## src/rtl/riscv_multicycle_control.sv

```systemverilog
// Multi-cycle RISC-V control unit: sequences fetch/decode/execute/memory/write-back
// over a shared datapath, with a timed memory handshake and a sticky fault state.
//
// state       | meaning
// FETCH   (0) | read instruction at PC, PC <= PC+4 on ready
// DECODE  (1) | classify, branch/jump target into ALUOut
// EXEC    (2) | R/I ALU operation
// ALUWB   (3) | write ALUOut to rd
// MEMADDR (4) | load/store address = rs1 + imm
// MEMRD   (5) | data read at ALUOut
// MEMWB   (6) | write MDR to rd
// MEMWR   (7) | data write at ALUOut
// BRANCH  (8) | compare rs1-rs2, conditional PC update
// JUMP    (9) | link write and PC update
// FAULT  (15) | illegal instruction or memory timeout, held until reset
module riscv_multicycle_control #(
   parameter int MEM_TIMEOUT = 15,
   parameter int ALU_CTRL_W  = 5
) (
   input  logic                  clk,
   input  logic                  reset,
   input  logic [6:0]            opcode,
   input  logic [2:0]            funct3,
   input  logic [1:0]            mod,
   input  logic                  zero,
   input  logic                  mem_ready,
   output logic                  PCWrite,
   output logic                  IorD,
   output logic                  MemRead,
   output logic                  MemWrite,
   output logic                  IRWrite,
   output logic                  RegWrite,
   output logic [1:0]            ALUSrcA,
   output logic [1:0]            ALUSrcB,
   output logic [1:0]            PCSource,
   output logic [1:0]            MemToReg,
   output logic [ALU_CTRL_W-1:0] ALUcontrol,
   output logic [2:0]            InstType,
   output logic [3:0]            state,
   output logic                  fault
);

   typedef enum logic [3:0] {
      S_FETCH   = 4'd0,
      S_DECODE  = 4'd1,
      S_EXEC    = 4'd2,
      S_ALUWB   = 4'd3,
      S_MEMADDR = 4'd4,
      S_MEMRD   = 4'd5,
      S_MEMWB   = 4'd6,
      S_MEMWR   = 4'd7,
      S_BRANCH  = 4'd8,
      S_JUMP    = 4'd9,
      S_FAULT   = 4'd15
   } state_t;

   localparam logic [2:0] T_ILL   = 3'b000;
   localparam logic [2:0] T_I     = 3'b001;
   localparam logic [2:0] T_LOAD  = 3'b010;
   localparam logic [2:0] T_STORE = 3'b011;
   localparam logic [2:0] T_BR    = 3'b100;
   localparam logic [2:0] T_JAL   = 3'b101;
   localparam logic [2:0] T_JALR  = 3'b110;
   localparam logic [2:0] T_R     = 3'b111;

   state_t     state_q, state_d;
   logic [7:0] wait_q, wait_d;
   logic [4:0] alu_op;
   logic       mem_timeout;

   assign mem_timeout = (wait_q == 8'(MEM_TIMEOUT));

   always_comb begin
      case (opcode)
         7'b0110011: InstType = T_R;
         7'b0010011: InstType = T_I;
         7'b0000011: InstType = T_LOAD;
         7'b0100011: InstType = T_STORE;
         7'b1100011: InstType = T_BR;
         7'b1101111: InstType = T_JAL;
         7'b1100111: InstType = T_JALR;
         default:    InstType = T_ILL;
      endcase
   end

   always_ff @(posedge clk) begin
      if (reset) begin
         state_q <= S_FETCH;
         wait_q  <= '0;
      end else begin
         state_q <= state_d;
         wait_q  <= wait_d;
      end
   end

   always_comb begin
      state_d  = state_q;
      wait_d   = wait_q;
      PCWrite  = 1'b0;
      IorD     = 1'b0;
      MemRead  = 1'b0;
      MemWrite = 1'b0;
      IRWrite  = 1'b0;
      RegWrite = 1'b0;
      ALUSrcA  = 2'd0;
      ALUSrcB  = 2'd0;
      PCSource = 2'd0;
      MemToReg = 2'd0;
      alu_op   = 5'b00000;
      case (state_q)
         S_FETCH: begin
            MemRead = 1'b1;
            ALUSrcB = 2'd1;
            if (mem_ready) begin
               IRWrite = 1'b1;
               PCWrite = 1'b1;
               wait_d  = '0;
               state_d = S_DECODE;
            end else if (mem_timeout) begin
               wait_d  = '0;
               state_d = S_FAULT;
            end else begin
               wait_d  = wait_q + 8'd1;
            end
         end
         S_DECODE: begin
            ALUSrcA = 2'd2;
            ALUSrcB = 2'd2;
            case (InstType)
               T_R, T_I:         state_d = S_EXEC;
               T_LOAD, T_STORE:  state_d = S_MEMADDR;
               T_BR:             state_d = S_BRANCH;
               T_JAL, T_JALR:    state_d = S_JUMP;
               default:          state_d = S_FAULT;
            endcase
         end
         S_EXEC: begin
            ALUSrcA = 2'd1;
            ALUSrcB = (InstType == T_R) ? 2'd0 : 2'd2;
            // shifts use mod to pick logical vs arithmetic right shift
            if (InstType == T_R || funct3 == 3'b101) alu_op = {mod, funct3};
            else                                     alu_op = {2'b00, funct3};
            state_d = S_ALUWB;
         end
         S_ALUWB: begin
            RegWrite = 1'b1;
            state_d  = S_FETCH;
         end
         S_MEMADDR: begin
            ALUSrcA = 2'd1;
            ALUSrcB = 2'd2;
            if (InstType == T_LOAD)       state_d = S_MEMRD;
            else if (InstType == T_STORE) state_d = S_MEMWR;
            else                          state_d = S_FAULT;
         end
         S_MEMRD, S_MEMWR: begin
            IorD     = 1'b1;
            MemRead  = (state_q == S_MEMRD);
            MemWrite = (state_q == S_MEMWR);
            if (mem_ready) begin
               wait_d  = '0;
               state_d = (state_q == S_MEMRD) ? S_MEMWB : S_FETCH;
            end else if (mem_timeout) begin
               wait_d  = '0;
               state_d = S_FAULT;
            end else begin
               wait_d  = wait_q + 8'd1;
            end
         end
         S_MEMWB: begin
            RegWrite = 1'b1;
            MemToReg = 2'd1;
            state_d  = S_FETCH;
         end
         S_BRANCH: begin
            ALUSrcA  = 2'd1;
            PCSource = 2'd1;
            alu_op   = 5'b01000;
            if (funct3 == 3'b000 || funct3 == 3'b001) begin
               PCWrite = (funct3 == 3'b000) ? zero : ~zero;
               state_d = S_FETCH;
            end else begin
               state_d = S_FAULT;
            end
         end
         S_JUMP: begin
            RegWrite = 1'b1;
            MemToReg = 2'd2;
            PCWrite  = 1'b1;
            PCSource = (InstType == T_JALR) ? 2'd2 : 2'd1;
            ALUSrcA  = 2'd1;
            ALUSrcB  = 2'd2;
            state_d  = S_FETCH;
         end
         default: begin
            state_d = S_FAULT;
         end
      endcase
   end

   assign ALUcontrol = ALU_CTRL_W'(alu_op);
   assign state      = state_q;
   assign fault      = (state_q == S_FAULT);

endmodule

```

## config.mk

```make
export PLATFORM = ihp-sg13g2
export DESIGN_NAME = riscv_multicycle_control
export DESIGN_NICKNAME = d
export VERILOG_FILES = /design/src/rtl/riscv_multicycle_control.sv
export SDC_FILE = /design/constraint.sdc
export NUM_CORES = 1
export LEC_CHECK = 0
export BUFFER_PORTS_ARGS = -buffer_cell sg13g2_buf_4
export CAP_MARGIN = 20
export CORE_AREA = 18 18 81 84
export CTS_BUF_LIST = sg13g2_buf_4 sg13g2_buf_8
export DETAILED_ROUTE_END_ITERATION = 6
export DIE_AREA = 0 0 99 102
export HOLD_SLACK_MARGIN = 0.1
export PLACE_DENSITY = 0.86
export SLEW_MARGIN = 20
export SYNTH_ARGS = -nofsm -noshare
export SYNTH_HDL_FRONTEND = slang
export SYNTH_SLANG_ARGS = --single-unit
```

## constraint.sdc

```tcl
create_clock -name clk -period 1.25 [get_ports clk]
set_input_delay 0.1875 -clock clk [delete_from_list [all_inputs] [get_ports clk]]
set_output_delay 0.1875 -clock clk [all_outputs]
set_load 0.005 [all_outputs]
```

==> flow_summary.html, run 1 <==
<table>
<tr><th>Metric</th><th>Value</th></tr>
<tr><th colspan="2">Worst hold path</th></tr>
<tr><td>Classification of the worst-slack hold path</td><td>in -&gt; reg</td></tr>
<tr><th colspan="2">Route</th></tr>
<tr><td>Total via count after detailed routing</td><td>1282</td></tr>
<tr><td>Total Routed Length</td><td>4890 um</td></tr>
<tr><td>Residual DRC</td><td>0</td></tr>
<tr><td>Routed len/inst</td><td>22.3 um</td></tr>
<tr><td>Antenna violation net count after detailed routing</td><td>0</td></tr>
<tr><td>Number of search-and-repair iterations in the first detailed-routing pass</td><td>4</td></tr>
<tr><td>First DRT Iteration DRCs</td><td>204</td></tr>
<tr><td>Ratio of routed vias to standard cells</td><td>5.85</td></tr>
<tr><th colspan="2">Placed design</th></tr>
<tr><td>Final estimated routing congestion in global placement</td><td>0.479</td></tr>
<tr><td>Total of buffers placed on input and output ports</td><td>42</td></tr>
<tr><td>HPWL Detailed</td><td>4050 um</td></tr>
<tr><th colspan="2">Synthesis</th></tr>
<tr><td>FF+latch count, synth</td><td>12</td></tr>
<tr><td>Synthesized area</td><td>1990 sq um</td></tr>
<tr><td>Post-synthesis average cell area</td><td>13.4 sq um</td></tr>
<tr><td>Yosys warning count</td><td>1</td></tr>
<tr><td>Most frequently used flop master after synthesis</td><td>sg13g2_dfrbpq_1</td></tr>
<tr><td>Seq/Total Area, Yosys</td><td>0.296</td></tr>
<tr><td>Number of distinct library cells after synthesis</td><td>33</td></tr>
<tr><td>Synthesized instance count</td><td>148</td></tr>
<tr><th colspan="2">Clocking</th></tr>
<tr><td>Number of buffers created by CTS</td><td>3</td></tr>
<tr><td>Number of clock sinks</td><td>12</td></tr>
<tr><td>Root Buffer</td><td>sg13g2_buf_4</td></tr>
<tr><td>CTS tree</td><td>built</td></tr>
<tr><td>Clock transition at the registers of the reported paths</td><td>0.04 ns</td></tr>
<tr><td>H-tree Lvls</td><td>1</td></tr>
<tr><td>Post-CTS Hold Buffers</td><td>0</td></tr>
<tr><td>Clock network latency to the later pin of the worst-skew pair</td><td>0.17 ns</td></tr>
<tr><td>Maximum buffer depth of the clock tree</td><td>2</td></tr>
<tr><th colspan="2">STA</th></tr>
<tr><td>Worst setup skew after layout</td><td>0.000722 ns</td></tr>
<tr><td>Final Hold Viols</td><td>0</td></tr>
<tr><td>Post-route fraction of the period consumed by the critical path</td><td>0.952</td></tr>
<tr><td>Worst Tran Pin Value</td><td>0.253 ns</td></tr>
<tr><td>Final setup violation count</td><td>0</td></tr>
<tr><td>Time the worst path needs with I/O delays and setup</td><td>1.19 ns</td></tr>
<tr><td>Final Slew Violations</td><td>0</td></tr>
<tr><td>Relative slew slack</td><td>0.899</td></tr>
<tr><td>Pins over their fanout limit</td><td>0</td></tr>
<tr><td>Final-layout setup total negative slack</td><td>0 ns</td></tr>
<tr><td>Upper clock frequency limit</td><td>0.840 GHz</td></tr>
<tr><th colspan="2">Layout</th></tr>
<tr><td>Antenna cell count</td><td>0</td></tr>
<tr><td>Nets</td><td>237</td></tr>
<tr><td>Most common cell after layout, fill and taps aside</td><td>sg13g2_buf_4</td></tr>
<tr><td>Fraction of final layout cells with drive strength greater than 1</td><td>0.279</td></tr>
<tr><td>Synthesis-to-finish area growth</td><td>39.5%</td></tr>
<tr><td>Filler Cell Count</td><td>194</td></tr>
<tr><td>Leading cell types in the layout, fill and taps excluded</td><td>sg13g2_buf_4 (45), sg13g2_nor2_1 (19), sg13g2_buf_1 (18)</td></tr>
<tr><th colspan="2">GRT</th></tr>
<tr><td>First-pass GRT wire length</td><td>7930 um</td></tr>
<tr><td>Total global routing overflow</td><td>0</td></tr>
<tr><td>Maximum number of pins on one net before global-route repair</td><td>9</td></tr>
<tr><td>Via count of the first global-routing pass</td><td>1245</td></tr>
<tr><td>Overall track demand over capacity in global routing</td><td>0.0683</td></tr>
<tr><td>Antenna violations before repair</td><td>0</td></tr>
<tr><th colspan="2">Setup path</th></tr>
<tr><td>Maximum net fanout on the critical path</td><td>6</td></tr>
<tr><td>Kind of critical path</td><td>reg -&gt; out</td></tr>
<tr><td>Type of element capturing the critical path</td><td>output port</td></tr>
<tr><td>Worst Path Required</td><td>1.06 ns</td></tr>
<tr><td>Startpoint Class</td><td>flop</td></tr>
<tr><td>Data arrival time of the worst path</td><td>1.00 ns</td></tr>
<tr><th colspan="2">Status</th></tr>
<tr><td>Result of the run</td><td>complete, no violations</td></tr>
<tr><th colspan="2">Power and ir drop</th></tr>
<tr><td>Power density normalized to cell area</td><td>727 nW/um^2</td></tr>
<tr><td>Static leakage</td><td>98.6 nW</td></tr>
<tr><td>Overall power of the completed layout</td><td>2.01 mW</td></tr>
<tr><td>Maximum vdd ir drop</td><td>8830 uV</td></tr>
<tr><th colspan="2">Die</th></tr>
<tr><td>Chip height</td><td>102 um</td></tr>
<tr><td>Area inside the core boundary</td><td>4010 sq um</td></tr>
<tr><td>Initial core utilization</td><td>0.495</td></tr>
<tr><td>Site Rows</td><td>17</td></tr>
<tr><td>Top-Level Pins</td><td>43</td></tr>
<tr><td>Die area</td><td>10100 sq um</td></tr>
<tr><td>Horizontal die dimension</td><td>99 um</td></tr>
<tr><td>Tap cell count</td><td>0</td></tr>
<tr><th colspan="2">Flow run</th></tr>
<tr><td>Total of max-cap violations</td><td>0</td></tr>
</table>
[power by group]
part           total, mW  switching (mW)  internal, mW
Sequential         0.692          0.0667         0.626
Combinational       1.16           0.559         0.599
Clock              0.164          0.0761        0.0882
Total               2.01           0.701          1.31
[final cells by class]
cell class | count | area, sq um | area share
multi-input cells | 125 | 1260 | 0.453
repair buffers | 62 | 758 | 0.274
clock buffers | 3 | 43.5 | 0.0157
inverters | 5 | 30.8 | 0.0111
flip-flops and latches | 12 | 595 | 0.215
tie cells | 12 | 87.1 | 0.0314
[worst max-delay path, cell delays in order (launching register included)]
cell             delay, ns
sg13g2_dfrbpq_2       0.21
sg13g2_or2_1          0.14
sg13g2_nor3_2         0.11
sg13g2_buf_2          0.13
sg13g2_nand2_1        0.06
sg13g2_a21oi_1        0.07
sg13g2_buf_4          0.11
[cell families (layout without fill, tap and decap cells)]
kind of cell              after synthesis  count (layout)  synth area share
DFF                                    12              12             0.296
xor gates and xnor gates               10              10            0.0731
other                                   1              12           0.00365
buffers and inverters                  10              70            0.0703
AOI/OAI and AO/OA                      24              24             0.130
and+or+nand+nor                        91              91             0.427
[path summary, 6_finish.rpt]
| check | endpoint | cells after the start | slack, ns | from |
|---|---|---|---|---|
| setup / recovery | ALUcontrol[4] | 6 | 0.06 | state[3] |
| hold / removal | state[1] | 2 | 0.16 | reset |
| setup reg to reg | state[1] | 10 | 0.10 | state[3] |
| hold reg to reg | wait_q[7] | 2 | 0.33 | wait_q[7] |
[sequential cells by signal, indices dropped and copies added, names as in the netlist]
name	cells
wait_q	8
state	4
[cells in the mapped netlist (2+ instances only)]
| library cell | n | share of area |
|---|---|---|
| sg13g2_inv_1 | 4 | 0.011 |
| sg13g2_nand4_1 | 3 | 0.016 |
| sg13g2_xnor2_1 | 3 | 0.022 |
| sg13g2_nand3b_1 | 3 | 0.019 |
| sg13g2_nand2b_1 | 2 | 0.0091 |
| sg13g2_nor4_2 | 2 | 0.022 |
| sg13g2_or3_1 | 2 | 0.013 |
| sg13g2_nor3_2 | 2 | 0.016 |
| sg13g2_nor3_1 | 10 | 0.046 |
| sg13g2_buf_8 | 2 | 0.024 |
| sg13g2_xor2_1 | 7 | 0.051 |
| sg13g2_o21ai_1 | 5 | 0.023 |
| sg13g2_nand3_1 | 8 | 0.037 |
| sg13g2_nor2b_1 | 3 | 0.014 |
| sg13g2_buf_2 | 2 | 0.0091 |
| sg13g2_dfrbpq_1 | 12 | 0.30 |
| sg13g2_a21o_1 | 2 | 0.013 |
| sg13g2_a221oi_1 | 5 | 0.037 |
| sg13g2_and2_1 | 10 | 0.046 |
| sg13g2_a21oi_1 | 11 | 0.050 |
| sg13g2_or2_1 | 5 | 0.023 |
| sg13g2_nor2_1 | 19 | 0.069 |
| sg13g2_nand2_1 | 16 | 0.058 |
[metrics by stage]
step | std cells | setup WS [ns] | hold slack, ns | instance area [sq um] | util
3_5_place_dp | 205 | 0.0973 | 0.315 | 2630 | 0.657
3_3_place_gp | 205 | 0.147 | 0.316 | 2630 | 0.657
4_1_cts | 211 | 0.000102 | 0.157 | 2700 | 0.674
6_report | 219 | 0.0594 | 0.161 | 2770 | 0.691
5_1_grt | 219 | -0.0271 | 0.159 | 2770 | 0.691
2_1_floorplan | 159 | 0.261 | 0.240 | 2070 | -
[per-layer routing]
metal	routed length [um]	up-vias	GRT usage
Metal4	383	0	0
Metal1	-	656	-
Metal2	2350	562	0.180
Metal5	0	-	0
Metal3	2160	64	0.101
[timing repair]
action | CTS | global route
endpoints found under the setup margin | 4 | 11
gates cloned | 0 | 0
resized for setup | 1 | 5
setup buffers | 3 | 8
pin swaps | 2 | 3
Note: power is estimated with default switching activity, not from simulation.
==> run 2, diff against run 1 <==
Settings changed: PLACE_DENSITY 0.86 to 0.89.
==> flow_summary.html, run 2 (synthesized netlist as in run 1, its figures left out) <==
<table>
<tr><th>Metric</th><th>Value</th></tr>
<tr><th colspan="2">Power and ir drop</th></tr>
<tr><td>Cell internal pwr</td><td>1.37 mW</td></tr>
<tr><td>Clock power share</td><td>0.079</td></tr>
<tr><td>Power density normalized to cell area</td><td>740 nW/um^2</td></tr>
<tr><td>Proportion of power drawn by flip-flops and latches</td><td>0.329</td></tr>
<tr><td>Overall power of the completed layout</td><td>2.13 mW</td></tr>
<tr><td>Logic gate share of total power</td><td>0.592</td></tr>
<tr><td>Maximum vdd ir drop</td><td>8650 uV</td></tr>
<tr><td>Switching Power</td><td>0.759 mW</td></tr>
<tr><td>Static leakage</td><td>94.2 nW</td></tr>
<tr><td>Switching Share</td><td>0.357</td></tr>
<tr><th colspan="2">GRT</th></tr>
<tr><td>First-pass GRT wire length</td><td>8270 um</td></tr>
<tr><td>Antenna violations before repair</td><td>0</td></tr>
<tr><td>Via count of the first global-routing pass</td><td>1300</td></tr>
<tr><td>Total global routing overflow</td><td>0</td></tr>
<tr><td>Maximum number of pins on one net before global-route repair</td><td>9</td></tr>
<tr><td>Overall track demand over capacity in global routing</td><td>0.0724</td></tr>
<tr><th colspan="2">Setup path</th></tr>
<tr><td>Startpoint Class</td><td>flop</td></tr>
<tr><td>Kind of critical path</td><td>reg -&gt; out</td></tr>
<tr><td>Maximum net fanout on the critical path</td><td>8</td></tr>
<tr><td>Type of element capturing the critical path</td><td>output port</td></tr>
<tr><td>Data arrival time of the worst path</td><td>1.03 ns</td></tr>
<tr><td>Worst Path Required</td><td>1.06 ns</td></tr>
<tr><th colspan="2">Clocking</th></tr>
<tr><td>Number of buffers created by CTS</td><td>3</td></tr>
<tr><td>Number of clock sinks</td><td>12</td></tr>
<tr><td>Clock transition at the registers of the reported paths</td><td>0.04 ns</td></tr>
<tr><td>Clock network latency to the later pin of the worst-skew pair</td><td>0.17 ns</td></tr>
<tr><td>CTS tree</td><td>built</td></tr>
<tr><td>H-tree Lvls</td><td>1</td></tr>
<tr><td>Root Buffer</td><td>sg13g2_buf_4</td></tr>
<tr><td>Post-CTS Hold Buffers</td><td>0</td></tr>
<tr><td>Maximum buffer depth of the clock tree</td><td>2</td></tr>
<tr><th colspan="2">Route</th></tr>
<tr><td>Antenna violation net count after detailed routing</td><td>0</td></tr>
<tr><td>Residual DRC</td><td>0</td></tr>
<tr><td>DR WL Metal4</td><td>396 um</td></tr>
<tr><td>DRT Metal2 WL</td><td>2700 um</td></tr>
<tr><td>Routed len/inst</td><td>23.3 um</td></tr>
<tr><td>First DRT Iteration DRCs</td><td>174</td></tr>
<tr><td>Total Routed Length</td><td>5300 um</td></tr>
<tr><td>Ratio of routed vias to standard cells</td><td>5.92</td></tr>
<tr><td>Total via count after detailed routing</td><td>1344</td></tr>
<tr><td>Number of search-and-repair iterations in the first detailed-routing pass</td><td>4</td></tr>
<tr><td>Routed wire length on Metal3</td><td>2200 um</td></tr>
<tr><th colspan="2">Die</th></tr>
<tr><td>Tap cell count</td><td>0</td></tr>
<tr><td>Area inside the core boundary</td><td>4010 sq um</td></tr>
<tr><td>Chip height</td><td>102 um</td></tr>
<tr><td>Initial core utilization</td><td>0.495</td></tr>
<tr><td>Die area</td><td>10100 sq um</td></tr>
<tr><td>Site Rows</td><td>17</td></tr>
<tr><td>Horizontal die dimension</td><td>99 um</td></tr>
<tr><td>Top-Level Pins</td><td>43</td></tr>
<tr><th colspan="2">STA</th></tr>
<tr><td>Final Hold Viols</td><td>0</td></tr>
<tr><td>Final setup violation count</td><td>0</td></tr>
<tr><td>Pins over their fanout limit</td><td>0</td></tr>
<tr><td>Final Slew Violations</td><td>0</td></tr>
<tr><td>Time the worst path needs with I/O delays and setup</td><td>1.22 ns</td></tr>
<tr><td>Relative slew slack</td><td>0.901</td></tr>
<tr><td>Upper clock frequency limit</td><td>0.823 GHz</td></tr>
<tr><td>Final worst slack</td><td>0.0346 ns</td></tr>
<tr><td>Worst setup skew after layout</td><td>0.00293 ns</td></tr>
<tr><td>Worst Tran Pin Value</td><td>0.248 ns</td></tr>
<tr><td>Post-route fraction of the period consumed by the critical path</td><td>0.972</td></tr>
<tr><td>Worst-case hold slack</td><td>0.160 ns</td></tr>
<tr><th colspan="2">Flow run</th></tr>
<tr><td>Total of max-cap violations</td><td>0</td></tr>
<tr><th colspan="2">Layout</th></tr>
<tr><td>Flip-flop count of the largest register, all copies and words added</td><td>8</td></tr>
<tr><td>Synthesis-to-finish area growth</td><td>44.7%</td></tr>
<tr><td>Leading cell types in the layout, fill and taps excluded</td><td>sg13g2_buf_4 (46), sg13g2_buf_1 (25), sg13g2_nor2_1 (16)</td></tr>
<tr><td>Most common cell after layout, fill and taps aside</td><td>sg13g2_buf_4</td></tr>
<tr><td>Fraction of final layout cells with drive strength greater than 1</td><td>0.313</td></tr>
<tr><td>Antenna cell count</td><td>0</td></tr>
<tr><td>Nets</td><td>245</td></tr>
<tr><td>Filler Cell Count</td><td>187</td></tr>
<tr><td>Reg with most FFs</td><td>wait_q</td></tr>
<tr><th colspan="2">Placed design</th></tr>
<tr><td>HPWL Detailed</td><td>4160 um</td></tr>
<tr><td>Place WS</td><td>0.0977 ns</td></tr>
<tr><td>Final estimated routing congestion in global placement</td><td>0.477</td></tr>
<tr><td>Total of buffers placed on input and output ports</td><td>42</td></tr>
<tr><th colspan="2">Worst hold path</th></tr>
<tr><td>Classification of the worst-slack hold path</td><td>in -&gt; reg</td></tr>
<tr><th colspan="2">Status</th></tr>
<tr><td>Result of the run</td><td>complete, no violations</td></tr>
</table>
-- run 2: worst paths after layout --
| check | cells past startpoint | startpoint | slack, ns | endpoint |
|---|---|---|---|---|
| worst max-delay path | 7 | state[0] | 0.03 | ALUcontrol[3] |
| worst min-delay path | 2 | reset | 0.16 | state[2] |
| worst max register to register | 7 | state[3] | 0.13 | state[3] |
| worst min register to register | 2 | wait_q[7] | 0.33 | wait_q[7] |
-- run 2: per-stage QoR --
step           area (sq um)  std cells  setup TNS [ns]   util
6_report               2870        227               0  0.717
4_1_cts                2730        214       -0.000343  0.680
3_5_place_dp           2650        207               0  0.660
3_3_place_gp           2650        207               0  0.660
5_1_grt                2870        227          -0.146  0.717
2_1_floorplan          2070        159               0      -
-- run 2: power groups by stage --
stage	logic [mW]	registers [mW]	clock network, mW
floorplan	0.665	0.669	0
global placement	1.05	0.692	0
detailed placement	1.08	0.695	0
CTS	1.11	0.697	0.172
global route	1.39	0.712	0.185
finish	1.26	0.699	0.168
-- run 2: layout make-up --
| class | count | area, sq um | share of cell area |
|---|---|---|---|
| inverters | 5 | 30.8 | 0.0107 |
| clock buffers | 3 | 43.5 | 0.0152 |
| repair buffers | 70 | 824 | 0.287 |
| flip-flops and latches | 12 | 595 | 0.207 |
| tie cells | 12 | 87.1 | 0.0303 |
| multi-input cells | 125 | 1290 | 0.450 |
-- run 2: worst max-delay path, stage by stage, from the launching register on --
cell and delay, ns:
sg13g2_dfrbpq_2 0.22, sg13g2_or2_1 0.14, sg13g2_nor3_2 0.11, sg13g2_buf_2 0.12, sg13g2_nand2_2 0.05, sg13g2_a21oi_2 0.05, sg13g2_or2_1 0.09, sg13g2_buf_4 0.09
-- run 2: layer usage --
layer | GRT usage | part of all wire | vias up
Metal5 | 0 | 0 | -
Metal4 | 0.000470 | 0.075 | 0
Metal3 | 0.104 | 0.42 | 64
Metal2 | 0.195 | 0.51 | 609
Metal1 | - | - | 671
-- run 2: repair_timing --
action / in CTS / in global routing
setup buffers: 4 / 13
resized for setup: 4 / 15
pin swaps: 3 / 6
endpoints found under the setup margin: 5 / 11
hold endpoints to repair: 0 / 0
==> run 3, diff against run 2 <==
Settings changed: GPL_TIMING_DRIVEN set to 0.
==> flow_summary.html, run 3 (synthesized netlist as in run 1, its figures left out) <==
<table>
<tr><th>Metric</th><th>Value</th></tr>
<tr><th colspan="2">Placed design</th></tr>
<tr><td>Place WS</td><td>-0.118 ns</td></tr>
<tr><td>Placed Area</td><td>2710 sq um</td></tr>
<tr><td>Total of buffers placed on input and output ports</td><td>42</td></tr>
<tr><td>Final estimated routing congestion in global placement</td><td>0.457</td></tr>
<tr><td>HPWL Detailed</td><td>4200 um</td></tr>
<tr><th colspan="2">Route</th></tr>
<tr><td>Residual DRC</td><td>0</td></tr>
<tr><td>DR WL Metal4</td><td>801 um</td></tr>
<tr><td>Total via count after detailed routing</td><td>1488</td></tr>
<tr><td>First DRT Iteration DRCs</td><td>214</td></tr>
<tr><td>Routed wire length on Metal3</td><td>2350 um</td></tr>
<tr><td>DRT Metal2 WL</td><td>3190 um</td></tr>
<tr><td>Routed len/inst</td><td>26.6 um</td></tr>
<tr><td>Ratio of routed vias to standard cells</td><td>6.25</td></tr>
<tr><td>Total Routed Length</td><td>6340 um</td></tr>
<tr><td>Antenna violation net count after detailed routing</td><td>0</td></tr>
<tr><td>Number of search-and-repair iterations in the first detailed-routing pass</td><td>4</td></tr>
<tr><th colspan="2">GRT</th></tr>
<tr><td>Antenna violations before repair</td><td>0</td></tr>
<tr><td>First-pass GRT wire length</td><td>8410 um</td></tr>
<tr><td>Maximum number of pins on one net before global-route repair</td><td>9</td></tr>
<tr><td>Total global routing overflow</td><td>0</td></tr>
<tr><td>Overall track demand over capacity in global routing</td><td>0.0743</td></tr>
<tr><td>Via count of the first global-routing pass</td><td>1294</td></tr>
<tr><th colspan="2">Power and ir drop</th></tr>
<tr><td>Power density normalized to cell area</td><td>795 nW/um^2</td></tr>
<tr><td>Maximum vdd ir drop</td><td>13500 uV</td></tr>
<tr><td>Overall power of the completed layout</td><td>2.61 mW</td></tr>
<tr><td>Static leakage</td><td>84.2 nW</td></tr>
<tr><th colspan="2">Status</th></tr>
<tr><td>Result of the run</td><td>complete, no violations</td></tr>
<tr><th colspan="2">Setup path</th></tr>
<tr><td>Setup crit start</td><td>state[0]</td></tr>
<tr><td>Type of element capturing the critical path</td><td>output port</td></tr>
<tr><td>Worst Setup EP</td><td>ALUSrcB[1]</td></tr>
<tr><td>Worst r2r path cells</td><td>8</td></tr>
<tr><td>Kind of critical path</td><td>reg -&gt; out</td></tr>
<tr><td>Startpoint Class</td><td>flop</td></tr>
<tr><td>Worst Path Required</td><td>1.06 ns</td></tr>
<tr><td>Maximum net fanout on the critical path</td><td>6</td></tr>
<tr><td>Reg-to-reg critical path endpoint</td><td>state[2]</td></tr>
<tr><td>Data arrival time of the worst path</td><td>1.05 ns</td></tr>
<tr><td>Setup slack of the most critical reg-to-reg path</td><td>0.04 ns</td></tr>
<tr><td>Launch point of the worst reg-to-reg path</td><td>state[2]</td></tr>
<tr><th colspan="2">Die</th></tr>
<tr><td>Tap cell count</td><td>0</td></tr>
<tr><td>Top-Level Pins</td><td>43</td></tr>
<tr><td>Die area</td><td>10100 sq um</td></tr>
<tr><td>Initial core utilization</td><td>0.495</td></tr>
<tr><td>Horizontal die dimension</td><td>99 um</td></tr>
<tr><td>Area inside the core boundary</td><td>4010 sq um</td></tr>
<tr><td>Chip height</td><td>102 um</td></tr>
<tr><td>Site Rows</td><td>17</td></tr>
<tr><th colspan="2">Clocking</th></tr>
<tr><td>Number of buffers created by CTS</td><td>3</td></tr>
<tr><td>Clock transition at the registers of the reported paths</td><td>0.05 ns</td></tr>
<tr><td>Post-CTS Hold Buffers</td><td>0</td></tr>
<tr><td>Clock network latency to the later pin of the worst-skew pair</td><td>0.17 ns</td></tr>
<tr><td>Maximum buffer depth of the clock tree</td><td>2</td></tr>
<tr><td>CTS tree</td><td>built</td></tr>
<tr><td>Number of clock sinks</td><td>12</td></tr>
<tr><td>Root Buffer</td><td>sg13g2_buf_4</td></tr>
<tr><td>H-tree Lvls</td><td>1</td></tr>
<tr><th colspan="2">STA</th></tr>
<tr><td>Final-layout setup total negative slack</td><td>0 ns</td></tr>
<tr><td>Worst setup skew after layout</td><td>0.00463 ns</td></tr>
<tr><td>Final worst slack</td><td>0.00998 ns</td></tr>
<tr><td>Post-route fraction of the period consumed by the critical path</td><td>0.992</td></tr>
<tr><td>Unrepaired setup endpoints after global routing</td><td>true</td></tr>
<tr><td>Worst Tran Pin Value</td><td>0.282 ns</td></tr>
<tr><td>Final Slew Violations</td><td>0</td></tr>
<tr><td>Pins over their fanout limit</td><td>0</td></tr>
<tr><td>Relative slew slack</td><td>0.888</td></tr>
<tr><td>Final setup violation count</td><td>0</td></tr>
<tr><td>Upper clock frequency limit</td><td>0.806 GHz</td></tr>
<tr><td>Final Hold Viols</td><td>0</td></tr>
<tr><td>Time the worst path needs with I/O delays and setup</td><td>1.24 ns</td></tr>
<tr><th colspan="2">Layout</th></tr>
<tr><td>Reg with most FFs</td><td>wait_q</td></tr>
<tr><td>Leading cell types in the layout, fill and taps excluded</td><td>sg13g2_buf_4 (39), sg13g2_buf_1 (26), sg13g2_nor2_1 (16)</td></tr>
<tr><td>Nets</td><td>256</td></tr>
<tr><td>Synthesis-to-finish area growth</td><td>65.5%</td></tr>
<tr><td>Fraction of final layout cells with drive strength greater than 1</td><td>0.345</td></tr>
<tr><td>Most common cell after layout, fill and taps aside</td><td>sg13g2_buf_4</td></tr>
<tr><td>Antenna cell count</td><td>0</td></tr>
<tr><td>Flip-flop count of the largest register, all copies and words added</td><td>8</td></tr>
<tr><td>Filler Cell Count</td><td>144</td></tr>
<tr><td>Final non-filler cell area</td><td>3290 sq um</td></tr>
<tr><th colspan="2">Worst hold path</th></tr>
<tr><td>Classification of the worst-slack hold path</td><td>in -&gt; reg</td></tr>
<tr><td>Min-Delay Path Depth</td><td>2</td></tr>
<tr><td>Worst hold path startpoint</td><td>reset</td></tr>
<tr><th colspan="2">Flow run</th></tr>
<tr><td>Total of max-cap violations</td><td>0</td></tr>
</table>
run 3: cell types whose count changed in the layout (fill, tap and decap cells not counted), sizes merged:
cell  delta
buf     +11
run 3: worst max-delay path: stages (launching register included):
cell	delay [ns]
sg13g2_dfrbpq_2	0.22
sg13g2_buf_8	0.09
sg13g2_buf_16	0.07
sg13g2_nor2_1	0.12
sg13g2_and2_1	0.17
sg13g2_a221oi_1	0.06
sg13g2_inv_1	0.07
sg13g2_buf_8	0.08
run 3: how the worst min path moves through the flow:
stage	end	slack [ns]
after floorplan	state[0]	0.24
after global placement	wait_q[7]	0.31
after detailed placement	wait_q[7]	0.33
after CTS	state[3]	0.16
after global routing	state[2]	0.16
final	state[2]	0.16
run 3: through the flow:
stage	hold slack (ns)	std cells	util
floorplan	0.240	159	-
global placement	0.314	201	0.667
detailed placement	0.332	205	0.675
CTS	0.158	218	0.719
global route	0.157	238	0.820
finish	0.163	238	0.820
run 3: power breakdown:
group | internal (mW) | switching [mW] | total (mW)
logic | 1.01 | 0.744 | 1.75
clock network | 0.0883 | 0.0800 | 0.168
registers | 0.625 | 0.0680 | 0.693
run 3: layer usage:
layer   vias up  track usage  part of all wire
Metal4        2      0.00282              0.13
Metal1      695            -                 -
Metal5        -            0                 0
Metal3      113       0.0985              0.37
Metal2      678        0.207              0.50
run 3: cell type report:
type,instances,area (sq um),share of cell area
flip-flops and latches,12,595,0.181
clock buffers,3,43.5,0.0132
inverters,5,34.5,0.0105
tie cells,12,87.1,0.0265
repair buffers,77,1130,0.344
multi-input cells,125,1300,0.394
plain buffers,4,102,0.0309
run 3: repair_timing:
item,in CTS,in global routing
setup buffers,10,22
setup endpoints to repair,21,19
cloned,0,0
gates resized for setup,17,29
pin swaps,4,13
